**src/rtl/alu_pkg.sv**
```systemverilog
// rtl/alu_pkg.sv - shared opcodes, instruction field positions and sequencer states
// Purpose : common definitions for the ALU operator interface and its sequencer.
// Contents: OP_* opcode constants, instruction field bit positions, state_t enum.
// Optional: SECUENCIADOR_STEP_EN adds the S_PAUSE state.
package alu_pkg;

    localparam logic [2:0] OP_SUM  = 3'd0;
    localparam logic [2:0] OP_COMP = 3'd1;
    localparam logic [2:0] OP_SL   = 3'd2;
    localparam logic [2:0] OP_SR   = 3'd3;
    localparam logic [2:0] OP_CMI  = 3'd4;
    localparam logic [2:0] OP_CMM  = 3'd5;
    localparam logic [2:0] OP_SA   = 3'd6;
    localparam logic [2:0] OP_LO   = 3'd7;

    // Instruction word: [7:5] opcode, [4:3] ra, [2:1] rb, [0] halt
    localparam int OPC_MSB  = 7;
    localparam int OPC_LSB  = 5;
    localparam int RA_MSB   = 4;
    localparam int RA_LSB   = 3;
    localparam int RB_MSB   = 2;
    localparam int RB_LSB   = 1;
    localparam int HALT_BIT = 0;

    typedef enum logic [2:0] {
        S_IDLE,
        S_FETCH,
        S_ISSUE,
        S_WAIT,
        S_WB,
        S_DONE
`ifdef SECUENCIADOR_STEP_EN
        ,S_PAUSE
`endif
    } state_t;

endpackage

```
**src/rtl/secuenciador_alu_banco_reg.sv**
```systemverilog
// rtl/secuenciador_alu_banco_reg.sv - 4 x 4-bit register file
// Purpose: operand storage for the sequencer; one write port, two operand
//          read ports and one debug read port, all reads combinational.
// Ports  : i_clk, i_rst (async, active-high), i_we/i_waddr/i_wdata write port,
//          i_raddr_a/o_rdata_a, i_raddr_b/o_rdata_b, i_dbg_sel/o_dbg_dato.
module banco_reg (
    input  logic       i_clk,
    input  logic       i_rst,
    input  logic       i_we,
    input  logic [1:0] i_waddr,
    input  logic [3:0] i_wdata,
    input  logic [1:0] i_raddr_a,
    input  logic [1:0] i_raddr_b,
    input  logic [1:0] i_dbg_sel,
    output logic [3:0] o_rdata_a,
    output logic [3:0] o_rdata_b,
    output logic [3:0] o_dbg_dato
);

    logic [3:0] r_regs [4];

    always_ff @(posedge i_clk or posedge i_rst) begin
        if (i_rst) begin
            for (int i = 0; i < 4; i++) begin
                r_regs[i] <= '0;
            end
        end else if (i_we) begin
            r_regs[i_waddr] <= i_wdata;
        end
    end

    assign o_rdata_a  = r_regs[i_raddr_a];
    assign o_rdata_b  = r_regs[i_raddr_b];
    assign o_dbg_dato = r_regs[i_dbg_sel];

endmodule

```
**src/rtl/secuenciador_alu.sv**
```systemverilog
// rtl/secuenciador_alu.sv - instruction sequencer driving the 4-bit ALU operator
// Purpose: holds program memory and register file, fetches each instruction,
//          presents instr/A/B to the operator, waits LAT cycles, writes back.
// Ports  : clk, rst (async, active-high); loader ld_we/ld_tgt/ld_addr/ld_data;
//          start; operator side instr/A/B out, dato_mux in; status busy/done;
//          debug dbg_sel/dbg_dato.
// Optional: SECUENCIADOR_STEP_EN adds input step and a PAUSE state that gates
//          every FETCH on a step pulse.
module secuenciador_alu
    import alu_pkg::*;
#(
    parameter int PROG_DEPTH = 16,
    parameter int LAT        = 3
) (
    input  logic                          clk,
    input  logic                          rst,
`ifdef SECUENCIADOR_STEP_EN
    input  logic                          step,
`endif
    input  logic                          ld_we,
    input  logic                          ld_tgt,
    input  logic [$clog2(PROG_DEPTH)-1:0] ld_addr,
    input  logic [7:0]                    ld_data,
    input  logic                          start,
    output logic [7:0]                    instr,
    output logic [3:0]                    A,
    output logic [3:0]                    B,
    input  logic [3:0]                    dato_mux,
    output logic                          busy,
    output logic                          done,
    input  logic [1:0]                    dbg_sel,
    output logic [3:0]                    dbg_dato
);

    localparam int AW = $clog2(PROG_DEPTH);
    localparam int CW = $clog2(LAT + 1);
    localparam logic [AW-1:0] LAST_ADDR = AW'(PROG_DEPTH - 1);

    state_t          r_state;
    logic [AW-1:0]   r_pc;
    logic [7:0]      r_ir;
    logic [CW-1:0]   r_cnt;
    logic [7:0]      r_prog [PROG_DEPTH];

    logic            w_ld_ok;
    logic            w_reg_we;
    logic [1:0]      w_reg_waddr;
    logic [3:0]      w_reg_wdata;
    logic [3:0]      w_rd_a;
    logic [3:0]      w_rd_b;
    logic [1:0]      w_ra;
    logic [1:0]      w_rb;

    // Loader writes are honoured only while idle.
    assign w_ld_ok = (r_state == S_IDLE) && ld_we;
    assign w_ra    = r_ir[RA_MSB:RA_LSB];
    assign w_rb    = r_ir[RB_MSB:RB_LSB];

    // Single register write port shared by writeback and loader; the two
    // sources can never be active together because they need different states.
    assign w_reg_we    = (r_state == S_WB) || (w_ld_ok && ld_tgt);
    assign w_reg_waddr = (r_state == S_WB) ? w_ra     : ld_addr[1:0];
    assign w_reg_wdata = (r_state == S_WB) ? dato_mux : ld_data[3:0];

    banco_reg u_banco_reg (
        .i_clk      (clk),
        .i_rst      (rst),
        .i_we       (w_reg_we),
        .i_waddr    (w_reg_waddr),
        .i_wdata    (w_reg_wdata),
        .i_raddr_a  (w_ra),
        .i_raddr_b  (w_rb),
        .i_dbg_sel  (dbg_sel),
        .o_rdata_a  (w_rd_a),
        .o_rdata_b  (w_rd_b),
        .o_dbg_dato (dbg_dato)
    );

    // Program memory deliberately has no reset so a loaded program survives rst.
    always_ff @(posedge clk) begin
        if (w_ld_ok && !ld_tgt) begin
            r_prog[ld_addr] <= ld_data;
        end
    end

    always_ff @(posedge clk or posedge rst) begin
        if (rst) begin
            r_state <= S_IDLE;
            r_pc    <= '0;
            r_ir    <= '0;
            r_cnt   <= '0;
            instr   <= '0;
            A       <= '0;
            B       <= '0;
            busy    <= 1'b0;
            done    <= 1'b0;
        end else begin
            done <= 1'b0;
            case (r_state)
                S_IDLE: begin
                    if (start) begin
                        r_pc    <= '0;
                        busy    <= 1'b1;
`ifdef SECUENCIADOR_STEP_EN
                        r_state <= S_PAUSE;
`else
                        r_state <= S_FETCH;
`endif
                    end
                end
`ifdef SECUENCIADOR_STEP_EN
                S_PAUSE: begin
                    if (step) begin
                        r_state <= S_FETCH;
                    end
                end
`endif
                S_FETCH: begin
                    r_ir    <= r_prog[r_pc];
                    r_state <= S_ISSUE;
                end
                S_ISSUE: begin
                    instr   <= r_ir;
                    A       <= w_rd_a;
                    B       <= w_rd_b;
                    r_cnt   <= CW'(LAT);
                    r_state <= S_WAIT;
                end
                S_WAIT: begin
                    // Counter is loaded with LAT, so WAIT lasts exactly LAT cycles.
                    r_cnt <= r_cnt - CW'(1);
                    if (r_cnt == CW'(1)) begin
                        r_state <= S_WB;
                    end
                end
                S_WB: begin
                    if (r_ir[HALT_BIT] || (r_pc == LAST_ADDR)) begin
                        busy    <= 1'b0;
                        done    <= 1'b1;
                        r_state <= S_DONE;
                    end else begin
                        r_pc    <= r_pc + AW'(1);
`ifdef SECUENCIADOR_STEP_EN
                        r_state <= S_PAUSE;
`else
                        r_state <= S_FETCH;
`endif
                    end
                end
                S_DONE: begin
                    r_state <= S_IDLE;
                end
                default: begin
                    r_state <= S_IDLE;
                end
            endcase
        end
    end

endmodule

```
**config.mk**
```make
export PLATFORM = ihp-sg13g2
export DESIGN_NAME = secuenciador_alu
export DESIGN_NICKNAME = d
export VERILOG_FILES = /design/src/rtl/alu_pkg.sv /design/src/rtl/secuenciador_alu_banco_reg.sv /design/src/rtl/secuenciador_alu.sv
export SDC_FILE = /design/constraint.sdc
export NUM_CORES = 1
export LEC_CHECK = 0
export BUFFER_PORTS_ARGS = -buffer_cell sg13g2_buf_2
export CAP_MARGIN = 0
export CORE_MARGIN = 20
export CORE_UTILIZATION = 60
export DETAILED_ROUTE_END_ITERATION = 8
export GPL_TIMING_DRIVEN = 0
export HOLD_SLACK_MARGIN = 0.06
export PLACE_DENSITY = 0.81
export SLEW_MARGIN = 10
export SYNTH_ARGS = -nofsm -noshare
export SYNTH_HDL_FRONTEND = slang
export SYNTH_SLANG_ARGS = --single-unit
```
**constraint.sdc**
```tcl
create_clock -name clk -period 1.8 [get_ports clk]
set_clock_uncertainty 0.2 [all_clocks]
set_input_delay 0.18 -clock clk [delete_from_list [all_inputs] [get_ports clk]]
set_output_delay 0.18 -clock clk [all_outputs]
set_load 0.03 [all_outputs]
```
Word-level counts from Yosys, hierarchy flattened
Memories as Yosys holds them, arrays and structs flattened. A register that Yosys moved wholly into a read port is not among the register bits.
Index checks and enable logic that the tools add are counted.
{"block": "classes", "addsub": 2, "n_lt_le_gt_ge": 5, "eq_ne": 10, "muxes": 29, "n_bitwise": 4, "n_reduce_logical": 13}
{"cell": "4-bit 2-to-1 mux", "n": 10}
{"cell": "4-bit binary-select mux with 2-bit select", "n": 3}
{"cell": "16-bit bitwise mux", "n": 1}
{"cell": "3-bit case mux with 5 select lines", "n": 1}
{"cell": "3-bit >= comparator (second input constant)", "n": 4}
{"cell": "2-bit NOT with 3-bit output", "n": 4}
{"cell": "3-bit 2-to-1 mux", "n": 3}
{"cell": "4-bit demux with 2-bit select", "n": 1}
{"cell": "4-bit case mux with 2 select lines", "n": 1}
{"cell": "3-bit by 2-bit equality test with 1-bit output (second input constant)", "n": 2}
{"cell": "1-bit 2-to-1 mux", "n": 6}
{"cell": "2-bit inequality test (second input constant)", "n": 3}
{"cell": "3-bit AND reduction", "n": 2}
{"cell": "4-bit by 1-bit adder with 4-bit output (second input constant)", "n": 1}
{"cell": "4-bit equality test (second input constant)", "n": 1}
{"cell": "1-bit logical AND", "n": 4}
{"cell": "2-bit case mux with 2 select lines", "n": 1}
{"cell": "2-bit nonzero test", "n": 2}
{"cell": "3-bit by 1-bit equality test with 1-bit output (second input constant)", "n": 1}
{"cell": "3-bit equality test (second input constant)", "n": 1}
{"cell": "3-bit zero test", "n": 1}
{"cell": "3-bit by 1-bit < comparator with 1-bit output (second input constant)", "n": 1}
{"cell": "2-bit by 1-bit equality test with 1-bit output (second input constant)", "n": 1}
{"cell": "1-bit logical OR", "n": 2}
{"cell": "6 further kinds", "n": 6}
{"block": "totals", "register_bits": 43, "ram_bits": 128, "in_bits": 23, "out_inout_bits": 22, "word_cells": 76, "n_memories": 1}
{"memory": "r_prog", "words": 16, "word_bits": 8, "read_ports": 1, "rd_clocked_by_memory_dff": 1, "wr": 1, "line": "secuenciador_alu.sv:43", "source": "logic [7:0] r_prog [PROG_DEPTH];"}

Longest topological paths before layout
Gate-level depths: netlist (run 1).
{"block": "logic_depth", "ltp_word": 8, "ltp_mapped": 8, "ltp_nobuf": 5}

Modules after synthesis
A second synthesis (run 1) with hierarchy kept.
{"block": "unflattened", "hier_cells": 592, "area_unflattened_um2": 15454.7}
{"module": "secuenciador_alu", "instances": 1, "cells_per_inst": 538, "area_per_inst_um2": 13816.3, "seq_area_each_um2": 7985.2}
{"module": "banco_reg", "instances": 1, "cells_per_inst": 54, "area_per_inst_um2": 1638.4, "seq_area_each_um2": 783.8}

Worst setup path before layout (run 1)
Ideal clock, no wire load.
{"block": "synth_path", "path_type": "reg-to-reg", "start": "reg r_pc[0]", "end": "reg r_ir[0], read port of r_prog", "setup_time_ns": 0.125, "arrival_ns": 1.032, "required_ns": 1.475, "path_slack_ns": 0.443, "stages_incl_launch_ff": 7, "n_path_buf": 2, "synth_period_minus_slack_ns": 1.357, "cell_sequence": "dfrbpq_1 -> buf_4 -> buf_2 -> mux4_1 -> mux2_1 -> a22oi_1 -> o21ai_1"}
{"element": "start: declaration", "line": "secuenciador_alu.sv:40", "source": "logic [AW-1:0] r_pc;"}
{"element": "start signal: assignment", "line": "secuenciador_alu.sv:142", "source": "r_pc <= r_pc + AW'(1);"}
{"element": "end: declaration", "line": "secuenciador_alu.sv:41", "source": "logic [7:0] r_ir;"}

==> results_dict.tcl, run 1 <==
set metrics [dict create \
    grt_max_degree 17 \
    whs_ns 0.0915 \
    clock-sinks 179 \
    arrival_ns 1.73 \
    firstDrtPassIters 4 \
    ys_ff_latch 179 \
    dp_hpwl_mm 20.3 \
    antenna_cells 0 \
    metal3_usage 0.136 \
    cap_violations 0 \
    p_leak_nw 526 \
    relSlewSlack 0.868 \
    final_max_slew_viol_count 0 \
    taps 0 \
    num_io_pins 45 \
    rsz0062_at_grt "no" \
    top_usage_layer "Metal2" \
    fillCellCount 920 \
    timing.rr.start "r_pc[0]" \
    grt_pass1_wl_mm 42.0 \
    fin_nets 871 \
    synthToLayoutAreaGrowth_pct 21.3 \
    fp-row-count 41 \
    io_buffers 33 \
    syn_inst 591 \
    wl_mm 27.4 \
    syn-cell-area_sq_mm 0.0154 \
    fin_crit_sh 0.939 \
    violations "fanout limit" \
    worst_setup_path_end_kind "flop" \
    ant_nets 0 \
    tns_ns 0 \
    cp_max_fo 8 \
    grt_pass1_vias 5710 \
    stdcell_area_sq_mm 0.0187 \
    crit_path_start "r_pc[0]" \
    yosysUniqueCellTypes 28 \
    setup_violations 0 \
    status "complete, but fails checks" \
    hp-class "in -> reg" \
    cts_made_buffers 49 \
    totalPowerFinal_mw 13.0 \
    drive_gt1_frac 0.148 \
    clk_latency_ns 0.37 \
    vias 5394 \
    hp-start "ld_addr[3]" \
    tightest_slew_ns 0.332 \
    final-hold-violation-count 0 \
    drc 0 \
    ys_seq_area_frac 0.568 \
    fp.dieArea_sq_mm 0.0402 \
    die_h_microns 200 \
    core_region_area_sq_mm 0.0248 \
    grt_remaining_overflow 0 \
    metal2_usage 0.243 \
    start_util 0.623 \
    synth_area_per_cell_sq_um 26.1 \
    cts_tree "built" \
    viasPerCell 6.28 \
    critPathLaunchType "flop" \
    antenna_found_initial 0 \
    required_ns 1.84 \
    p_per_area_mw_per_mm2 693 \
    fmax_ghz 0.592 \
    period_needed_ns 1.69 \
    yosys_warnings 1 \
    dpl_cell_area_sq_mm 0.0169 \
    die_width_microns 200 \
    cts_buffer_depth 3 \
    irDropWorstVdd_uv 12700 \
    postCtsSetupBuffers 0 \
    cts-root-buf "buf_8" \
    gp_congestion 0.461 \
    fanout_violations 1 \
    drt_iter0_markers 261 \
    grt_use_metal4 0.00167 \
    htreeDepth 5 \
    crit_type "reg -> reg" \
    path_clk_slew_ns 0.03 \
    wl_per_cell_microns 31.9 \
    track_usage 0.0922 \
]
==> cell usage in the layout, fill, tap and decap left out, drive strengths merged <==
cell type    Yosys  routed
dlygate4sd3      0      14
a21oi           16      16
dfrbpq         179     179
nor2            20      20
nor3            10      10
and3             1       1
nand3b           2       2
inv              9      22
or2              2       2
nand4            7       7
o21ai           15      15
mux2           178     178
and2            13      13
nand2b           7       7
mux4            42      42
a22oi            7       7
tiehi            1     128
nand2           14      14
a221oi           1       1
buf             59     173
a21o             2       2
nor2b            3       3
nand3            3       3
==> power breakdown <==
part,total (mW),switching (mW),internal (mW)
Clock,3.91,1.25,2.66
Sequential,6.64,0.281,6.36
Combinational,2.43,1.01,1.42
==> critical path, stage by stage, from the launching register on <==
cell and delay (ns):
dfrbpq_1 0.18, buf_4 0.11, buf_2 0.19, buf_2 0.20, buf_8 0.15, mux4_1 0.25
mux2_1 0.16, a22oi_1 0.09, o21ai_1 0.05
==> stage by stage <==
stage | instances | util | worst slack [ns]
6_report | 859 | 0.756 | 0.110
5_1_grt | 859 | 0.756 | 0.00836
4_1_cts | 859 | 0.755 | 0.0231
3_5_place_dp | 783 | 0.682 | -0.442
3_3_place_gp | 751 | 0.672 | -0.0265
2_1_floorplan | 718 | - | 0.320
==> cells in the mapped netlist <==
| cell type | n | share of area |
|---|---|---|
| buf_8 | 4 | 0.0061 |
| or2_1 | 2 | 0.0012 |
| buf_2 | 8 | 0.0047 |
| dfrbpq_1 | 179 | 0.57 |
| nor2b_1 | 3 | 0.0018 |
| and2_1 | 13 | 0.0076 |
| nand2_1 | 13 | 0.0061 |
| nor2_1 | 17 | 0.0080 |
| tiehi | 1 | 0.00047 |
| nand4_1 | 7 | 0.0049 |
| and3_1 | 1 | 0.00082 |
| nor3_2 | 4 | 0.0042 |
| buf_4 | 17 | 0.016 |
| nand3b_1 | 2 | 0.0016 |
| mux4_1 | 42 | 0.10 |
| nand2_2 | 1 | 0.00071 |
| buf_1 | 30 | 0.014 |
| nand3_1 | 3 | 0.0018 |
| nor2_2 | 3 | 0.0021 |
| a221oi_1 | 1 | 0.00094 |
| a21oi_1 | 16 | 0.0094 |
| a22oi_1 | 7 | 0.0049 |
| inv_1 | 9 | 0.0032 |
| nor3_1 | 6 | 0.0035 |
| nand2b_1 | 7 | 0.0041 |
| mux2_1 | 178 | 0.21 |
| o21ai_1 | 15 | 0.0088 |
| a21o_1 | 2 | 0.0016 |
==> registers in the layout (all words and copies together), names as in the netlist <==
| name | cells |
|---|---|
| r_prog | 128 |
| u_banco_reg.r_regs | 16 |
| instr | 8 |
| r_ir | 8 |
| A | 4 |
| B | 4 |
| r_pc | 4 |
| r_state | 3 |
| r_cnt | 2 |
| busy | 1 |
| done | 1 |
==> metal layers <==
metal	routed length (microns)	part of all wire
Metal2	15100	0.55
Metal3	11400	0.42
Metal4	905	0.033
Metal5	0	0
==> cell type report <==
class,count,area [sq um],area share
repair buffers,79,795,0.0424
clock inverters,13,70.8,0.00378
plain buffers,59,631,0.0337
multi-input cells,343,5980,0.319
clock buffers,49,1500,0.0803
tie cells,128,929,0.0496
flip-flops and latches,179,8770,0.468
inverters,9,49.0,0.00262
==> worst paths after layout <==
path / endpoint / slack, ns / cells past startpoint
min in group asynchronous: r_state[2] / 0.27 / 3
max reg2reg: r_ir[5] / 0.11 / 8
min: r_prog[12][2] / 0.09 / 5
min reg2reg: r_ir[7] / 0.10 / 2
max: r_ir[5] / 0.11 / 8
max in group asynchronous: instr[3] / 0.15 / 7
==> kinds of logic (layout without fill, tap and decap cells) <==
kind of cell / after synthesis / in the layout / share of synthesized area
flip-flops: 179 / 179 / 0.568
buffers and inverters: 68 / 209 / 0.0441
AND/OR/NAND/NOR: 82 / 82 / 0.0486
AO/OA/AOI/OAI: 41 / 41 / 0.0257
multiplexers: 220 / 220 / 0.313
other: 1 / 128 / 0.000470
==> timing repair <==
item	in CTS	in global routing
endpoints found under the hold margin	81	0
endpoints found under the setup margin	14	19
hold buffers	14	0
resized for setup	6	5
Power figures use the tool's default switching activity.
==> run 2, diff against run 1 <==
--- a/config.mk
+++ b/config.mk
@@ -8,11 +8,11 @@
 export BUFFER_PORTS_ARGS = -buffer_cell sg13g2_buf_2
 export CAP_MARGIN = 0
 export CORE_MARGIN = 20
-export CORE_UTILIZATION = 60
+export CORE_UTILIZATION = 50
 export DETAILED_ROUTE_END_ITERATION = 8
 export GPL_TIMING_DRIVEN = 0
 export HOLD_SLACK_MARGIN = 0.06
-export PLACE_DENSITY = 0.81
+export PLACE_DENSITY = 0.69
 export SLEW_MARGIN = 10
 export SYNTH_ARGS = -nofsm -noshare
 export SYNTH_HDL_FRONTEND = slang
==> results_dict.tcl, run 2 (synthesis results as in run 1) <==
set metrics [dict create \
    status "complete, but fails checks" \
    violations "fanout limit" \
    reg.largest.list "r_prog: 128 flops, u_banco_reg.r_regs: 16 flops" \
    crit_type "reg -> reg" \
    internal-power_mw 10.4 \
    p_sw_frac 0.196 \
    track_usage 0.0835 \
    totalPowerFinal_mw 13.0 \
    crit_chain "buf_4, buf_4, buf_2, buf_8, mux4_1, mux2_1, a22oi_1, o21ai_1" \
    core_region_area_sq_mm 0.0298 \
    max_stage_delay_ns 0.26 \
    cp_num_buf_inv 4 \
    die_width_microns 216 \
    layout_commonest_cell "dfrbpq_1" \
    clk_latency_ns 0.37 \
    postCtsSetupBuffers 0 \
    p_sw_mw 2.55 \
    grt_pass1_wl_mm 43.3 \
    wl_metal4_microns 750 \
    synthToLayoutAreaGrowth_pct 21.6 \
    fp-row-count 45 \
    wl_metal2_mm 15.0 \
    r2r_setup_slack_ns 0.12 \
    whs_path_depth 1 \
    fanout_violations 1 \
    path_common_cell "buf_4" \
    fp.dieArea_sq_mm 0.0465 \
    topRoutingLayerUsed "Metal4" \
    vias 5330 \
    drt_iter0_markers 285 \
    crit_slowest_cell "mux4_1" \
    clock-sinks 179 \
    rsz0062_at_grt "no" \
    cp_num_cells 8 \
    p_leak_nw 830 \
    fillCellCount 1350 \
    cp_max_fo 8 \
    io_buffers 33 \
    viasPerCell 6.19 \
    cts_made_buffers 49 \
    htreeDepth 5 \
    cts_tree "built" \
    ant_nets 0 \
    dr_wl_metal3_mm 12.5 \
    critPathLaunchType "flop" \
    die_h_microns 216 \
    worst_setup_path_end_kind "flop" \
    fin_crit_sh 0.934 \
    pwr-share-comb 0.187 \
    path_clk_slew_ns 0.03 \
    seqPwrFrac 0.511 \
    required_ns 1.85 \
    dp_cells 783 \
    drive_gt1_frac 0.146 \
    largest_register "r_prog" \
    antenna_cells 0 \
    fin_nets 873 \
    crit_family "buffers and inverters" \
    tns_ns 0 \
    relSlewSlack 0.865 \
    firstDrtPassIters 4 \
    fmax_ghz 0.595 \
    cts-root-buf "buf_8" \
    cap_violations 0 \
    final_max_slew_viol_count 0 \
    num_io_pins 45 \
    cts_buffer_depth 3 \
    wl_per_cell_microns 32.7 \
    grt_pass1_vias 5795 \
    taps 0 \
    arrival_ns 1.73 \
    drc 0 \
    gp_congestion 0.461 \
    grt_max_degree 17 \
    start_util 0.518 \
    final-hold-violation-count 0 \
    tightest_slew_ns 0.337 \
    p_per_area_mw_per_mm2 692 \
    antenna_found_initial 0 \
    dp_hpwl_mm 20.7 \
    final_cells 861 \
    grt_remaining_overflow 0 \
    largest_register_ffs 128 \
    setup_violations 0 \
    period_needed_ns 1.68 \
    hp-class "reg -> reg" \
    irDropWorstVdd_uv 7810 \
    final_cell_mix "dfrbpq_1, mux2_1, tiehi" \
    wl_mm 28.2 \
    clock_power_share 0.302 \
    reg2reg_depth 8 \
]
==> run 2: cell types whose count changed in the layout (fill, tap and decap cells not counted) <==
cell / before / now
buf_2: 47 / 45
dlygate4sd3_1: 14 / 16
buf_1: 54 / 55
buf_4: 18 / 19
==> run 2: area by class of cell <==
class,count,area (sq um),area share
plain buffers,59,631,0.0337
repair buffers,81,831,0.0443
tie cells,128,929,0.0495
inverters,9,49.0,0.00261
multi-input cells,343,5980,0.319
clock buffers,49,1500,0.0802
clock inverters,13,70.8,0.00377
flip-flops and latches,179,8770,0.467
==> run 2: path summary, 6_finish.rpt <==
kind / startpoint / endpoint
max in group asynchronous: rst / u_banco_reg.r_regs[11]
min in group asynchronous: rst / r_state[2]
worst max register to register: r_pc[0] / r_ir[6]
worst max-delay path: r_pc[0] / r_ir[6]
worst min register to register: instr[7] / instr[7]
worst min-delay path: instr[7] / instr[7]
==> run 2: metal layers <==
metal / up-vias / global-route usage
Metal1: 2736 / -
Metal2: 2505 / 0.208
Metal3: 89 / 0.132
Metal4: 0 / 0.00259
Metal5: - / 0
==> run 2: power groups by stage <==
| stage | Sequential, mW | Clock [mW] | Combinational (mW) |
|---|---|---|---|
| after floorplan | 6.69 | 0 | 1.77 |
| after global placement | 6.65 | 0 | 2.27 |
| after detailed placement | 6.69 | 0 | 2.38 |
| after CTS | 6.64 | 3.95 | 2.42 |
| after global routing | 6.69 | 4.13 | 2.58 |
| final | 6.64 | 3.92 | 2.43 |
==> run 2: repair_timing <==
item / 4_1_cts / 5_1_grt
endpoints found under the setup margin: 12 / 4
hold buffers: 16 / 0
gates resized for setup: 7 / 4
hold endpoints to repair: 88 / 0
==> run 2: per-stage QoR <==
step / worst slack (ns) / cell area [sq um] / hold slack (ns) / util
after CTS: 0.0162 / 18700 / 0.0681 / 0.629
after detailed placement: -0.459 / 16900 / 0.109 / 0.567
after floorplan: 0.320 / 16400 / 0.0803 / -
final: 0.119 / 18800 / 0.114 / 0.630
after global routing: 0.00337 / 18800 / 0.0931 / 0.630
after global placement: -0.0594 / 16700 / 0.0963 / 0.559
==> run 3, diff against run 2 <==
==> constraint.sdc (replaced) <==
create_clock -name clk -period 2.1 [get_ports clk]
set_clock_uncertainty 0.2 [all_clocks]
set_input_delay 0.21 -clock clk [delete_from_list [all_inputs] [get_ports clk]]
set_output_delay 0.21 -clock clk [all_outputs]
set_load 0.03 [all_outputs]
==> results_dict.tcl, run 3 (synthesis results as in run 1) <==
set metrics [dict create \
    tns_ns 0 \
    final_cell_mix "dfrbpq_1, mux2_1, tiehi" \
    antenna_found_initial 0 \
    cts_tree "built" \
    grt_pass1_wl_mm 43.2 \
    antenna_cells 0 \
    max_stage_delay_ns 0.32 \
    reg2reg_depth 8 \
    path_clk_slew_ns 0.03 \
    vias 5343 \
    taps 0 \
    fin_nets 871 \
    fp.dieArea_sq_mm 0.0465 \
    crit_family "buffers and inverters" \
    fp-row-count 45 \
    final_max_slew_viol_count 0 \
    fin_crit_sh 0.911 \
    arrival_ns 1.96 \
    crit_slowest_cell "mux4_1" \
    cts_made_buffers 49 \
    fmax_ghz 0.523 \
    postCtsSetupBuffers 0 \
    crit_chain "buf_4, buf_2, buf_2, buf_2, mux4_1, mux2_1, a22oi_1, o21ai_1" \
    p_per_area_mw_per_mm2 594 \
    grt_remaining_overflow 0 \
    totalPowerFinal_mw 11.1 \
    r2r_setup_slack_ns 0.19 \
    fanout_violations 1 \
    setup_slack_ns 0.186 \
    start_util 0.518 \
    ant_nets 0 \
    largest_register_ffs 128 \
    viasPerCell 6.22 \
    io_buffers 33 \
    num_io_pins 45 \
    status "complete, but fails checks" \
    dp_hpwl_mm 20.7 \
    period_needed_ns 1.91 \
    clock-sinks 179 \
    hp-start "instr[7]" \
    largest_register "r_prog" \
    cts_buffer_depth 3 \
    wl_per_cell_microns 32.7 \
    die_width_microns 216 \
    rsz0062_at_grt "no" \
    drt_iter0_markers 260 \
    clk_latency_ns 0.37 \
    path_common_cell "buf_2" \
    cp_max_fo 8 \
    final-hold-violation-count 0 \
    dp_slack_ns -0.159 \
    hold_end "instr[7]" \
    cp_num_buf_inv 4 \
    grt_max_degree 17 \
    layout_commonest_cell "dfrbpq_1" \
    core_region_area_sq_mm 0.0298 \
    crit_type "reg -> reg" \
    worstReg2RegEnd "r_ir[6]" \
    final_cells 859 \
    violations "fanout limit" \
    cap_violations 0 \
    fillCellCount 1358 \
    dp_cells 783 \
    wl_mm 28.1 \
    whs_path_depth 1 \
    tightest_slew_ns 0.341 \
    relSlewSlack 0.864 \
    p_leak_nw 830 \
    hp-class "reg -> reg" \
    die_h_microns 216 \
    drive_gt1_frac 0.142 \
    reg.largest.list "r_prog: 128 flops, u_banco_reg.r_regs: 16 flops" \
    worst_setup_path_end_kind "flop" \
    grt_pass1_vias 5780 \
    seq_area_sq_mm 0.00877 \
    whs_ns 0.114 \
    cts-root-buf "buf_8" \
    irDropWorstVdd_uv 6710 \
    htreeDepth 5 \
    drc 0 \
    critPathLaunchType "flop" \
    firstDrtPassIters 4 \
    timing.rr.start "r_pc[0]" \
    synthToLayoutAreaGrowth_pct 21.1 \
    gp_congestion 0.461 \
    multiInputGateArea_sq_mm 0.00598 \
    required_ns 2.15 \
    track_usage 0.0833 \
    setup_violations 0 \
]
-- run 3: metrics by stage --
stage,instance area [sq um],util
6_report,18700,0.627
4_1_cts,18700,0.627
5_1_grt,18700,0.627
3_5_place_dp,16900,0.567
3_3_place_gp,16700,0.559
2_1_floorplan,16400,-
-- run 3: worst reg2reg max path, stage delays in order, from the launching register on --
cell,delay (ns)
dfrbpq_1,0.17
buf_4,0.11
buf_2,0.20
buf_2,0.20
buf_2,0.27
mux4_1,0.32
mux2_1,0.15
a22oi_1,0.11
o21ai_1,0.06
-- run 3: cell type report --
type                    instances  share of cell area
clock buffers                  49              0.0805
multi-input cells             343               0.320
plain buffers                  59              0.0338
flip-flops and latches        179               0.469
tie cells                     128              0.0497
repair buffers                 79              0.0410
clock inverters                13             0.00378
inverters                       9             0.00262
-- run 3: how the worst max path moves through the flow --
| stage | startpoint | depth (start not counted) | end | slack, ns |
|---|---|---|---|---|
| after global placement | rst | 2 | u_banco_reg.r_regs[14] | 0.21 |
| after floorplan | rst | 1 | A[0] | 0.59 |
| after detailed placement | r_pc[0] | 8 | r_ir[6] | -0.16 |
| final | r_pc[0] | 8 | r_ir[6] | 0.19 |
| after CTS | r_pc[1] | 8 | r_ir[3] | 0.16 |
| after global routing | r_pc[1] | 8 | r_ir[3] | 0.05 |
-- run 3: timing repair --
action,4_1_cts,5_1_grt
hold endpoints to repair,79,0
hold buffers,14,0
gates resized for setup,3,0
endpoints found under the setup margin,8,0
-- run 3: power breakdown --
part,internal (mW),total (mW),switching [mW]
logic,1.20,2.06,0.862
clock network,2.28,3.36,1.08
registers,5.45,5.69,0.237
total,8.93,11.1,2.18
-- run 3: per-layer routing --
| metal | part of all wire | wire, microns | global-route usage |
|---|---|---|---|
| Metal2 | 0.53 | 15000 | 0.207 |
| Metal3 | 0.44 | 12500 | 0.132 |
| Metal4 | 0.021 | 596 | 0.00259 |
| Metal5 | 0.00011 | 3 | 0 |
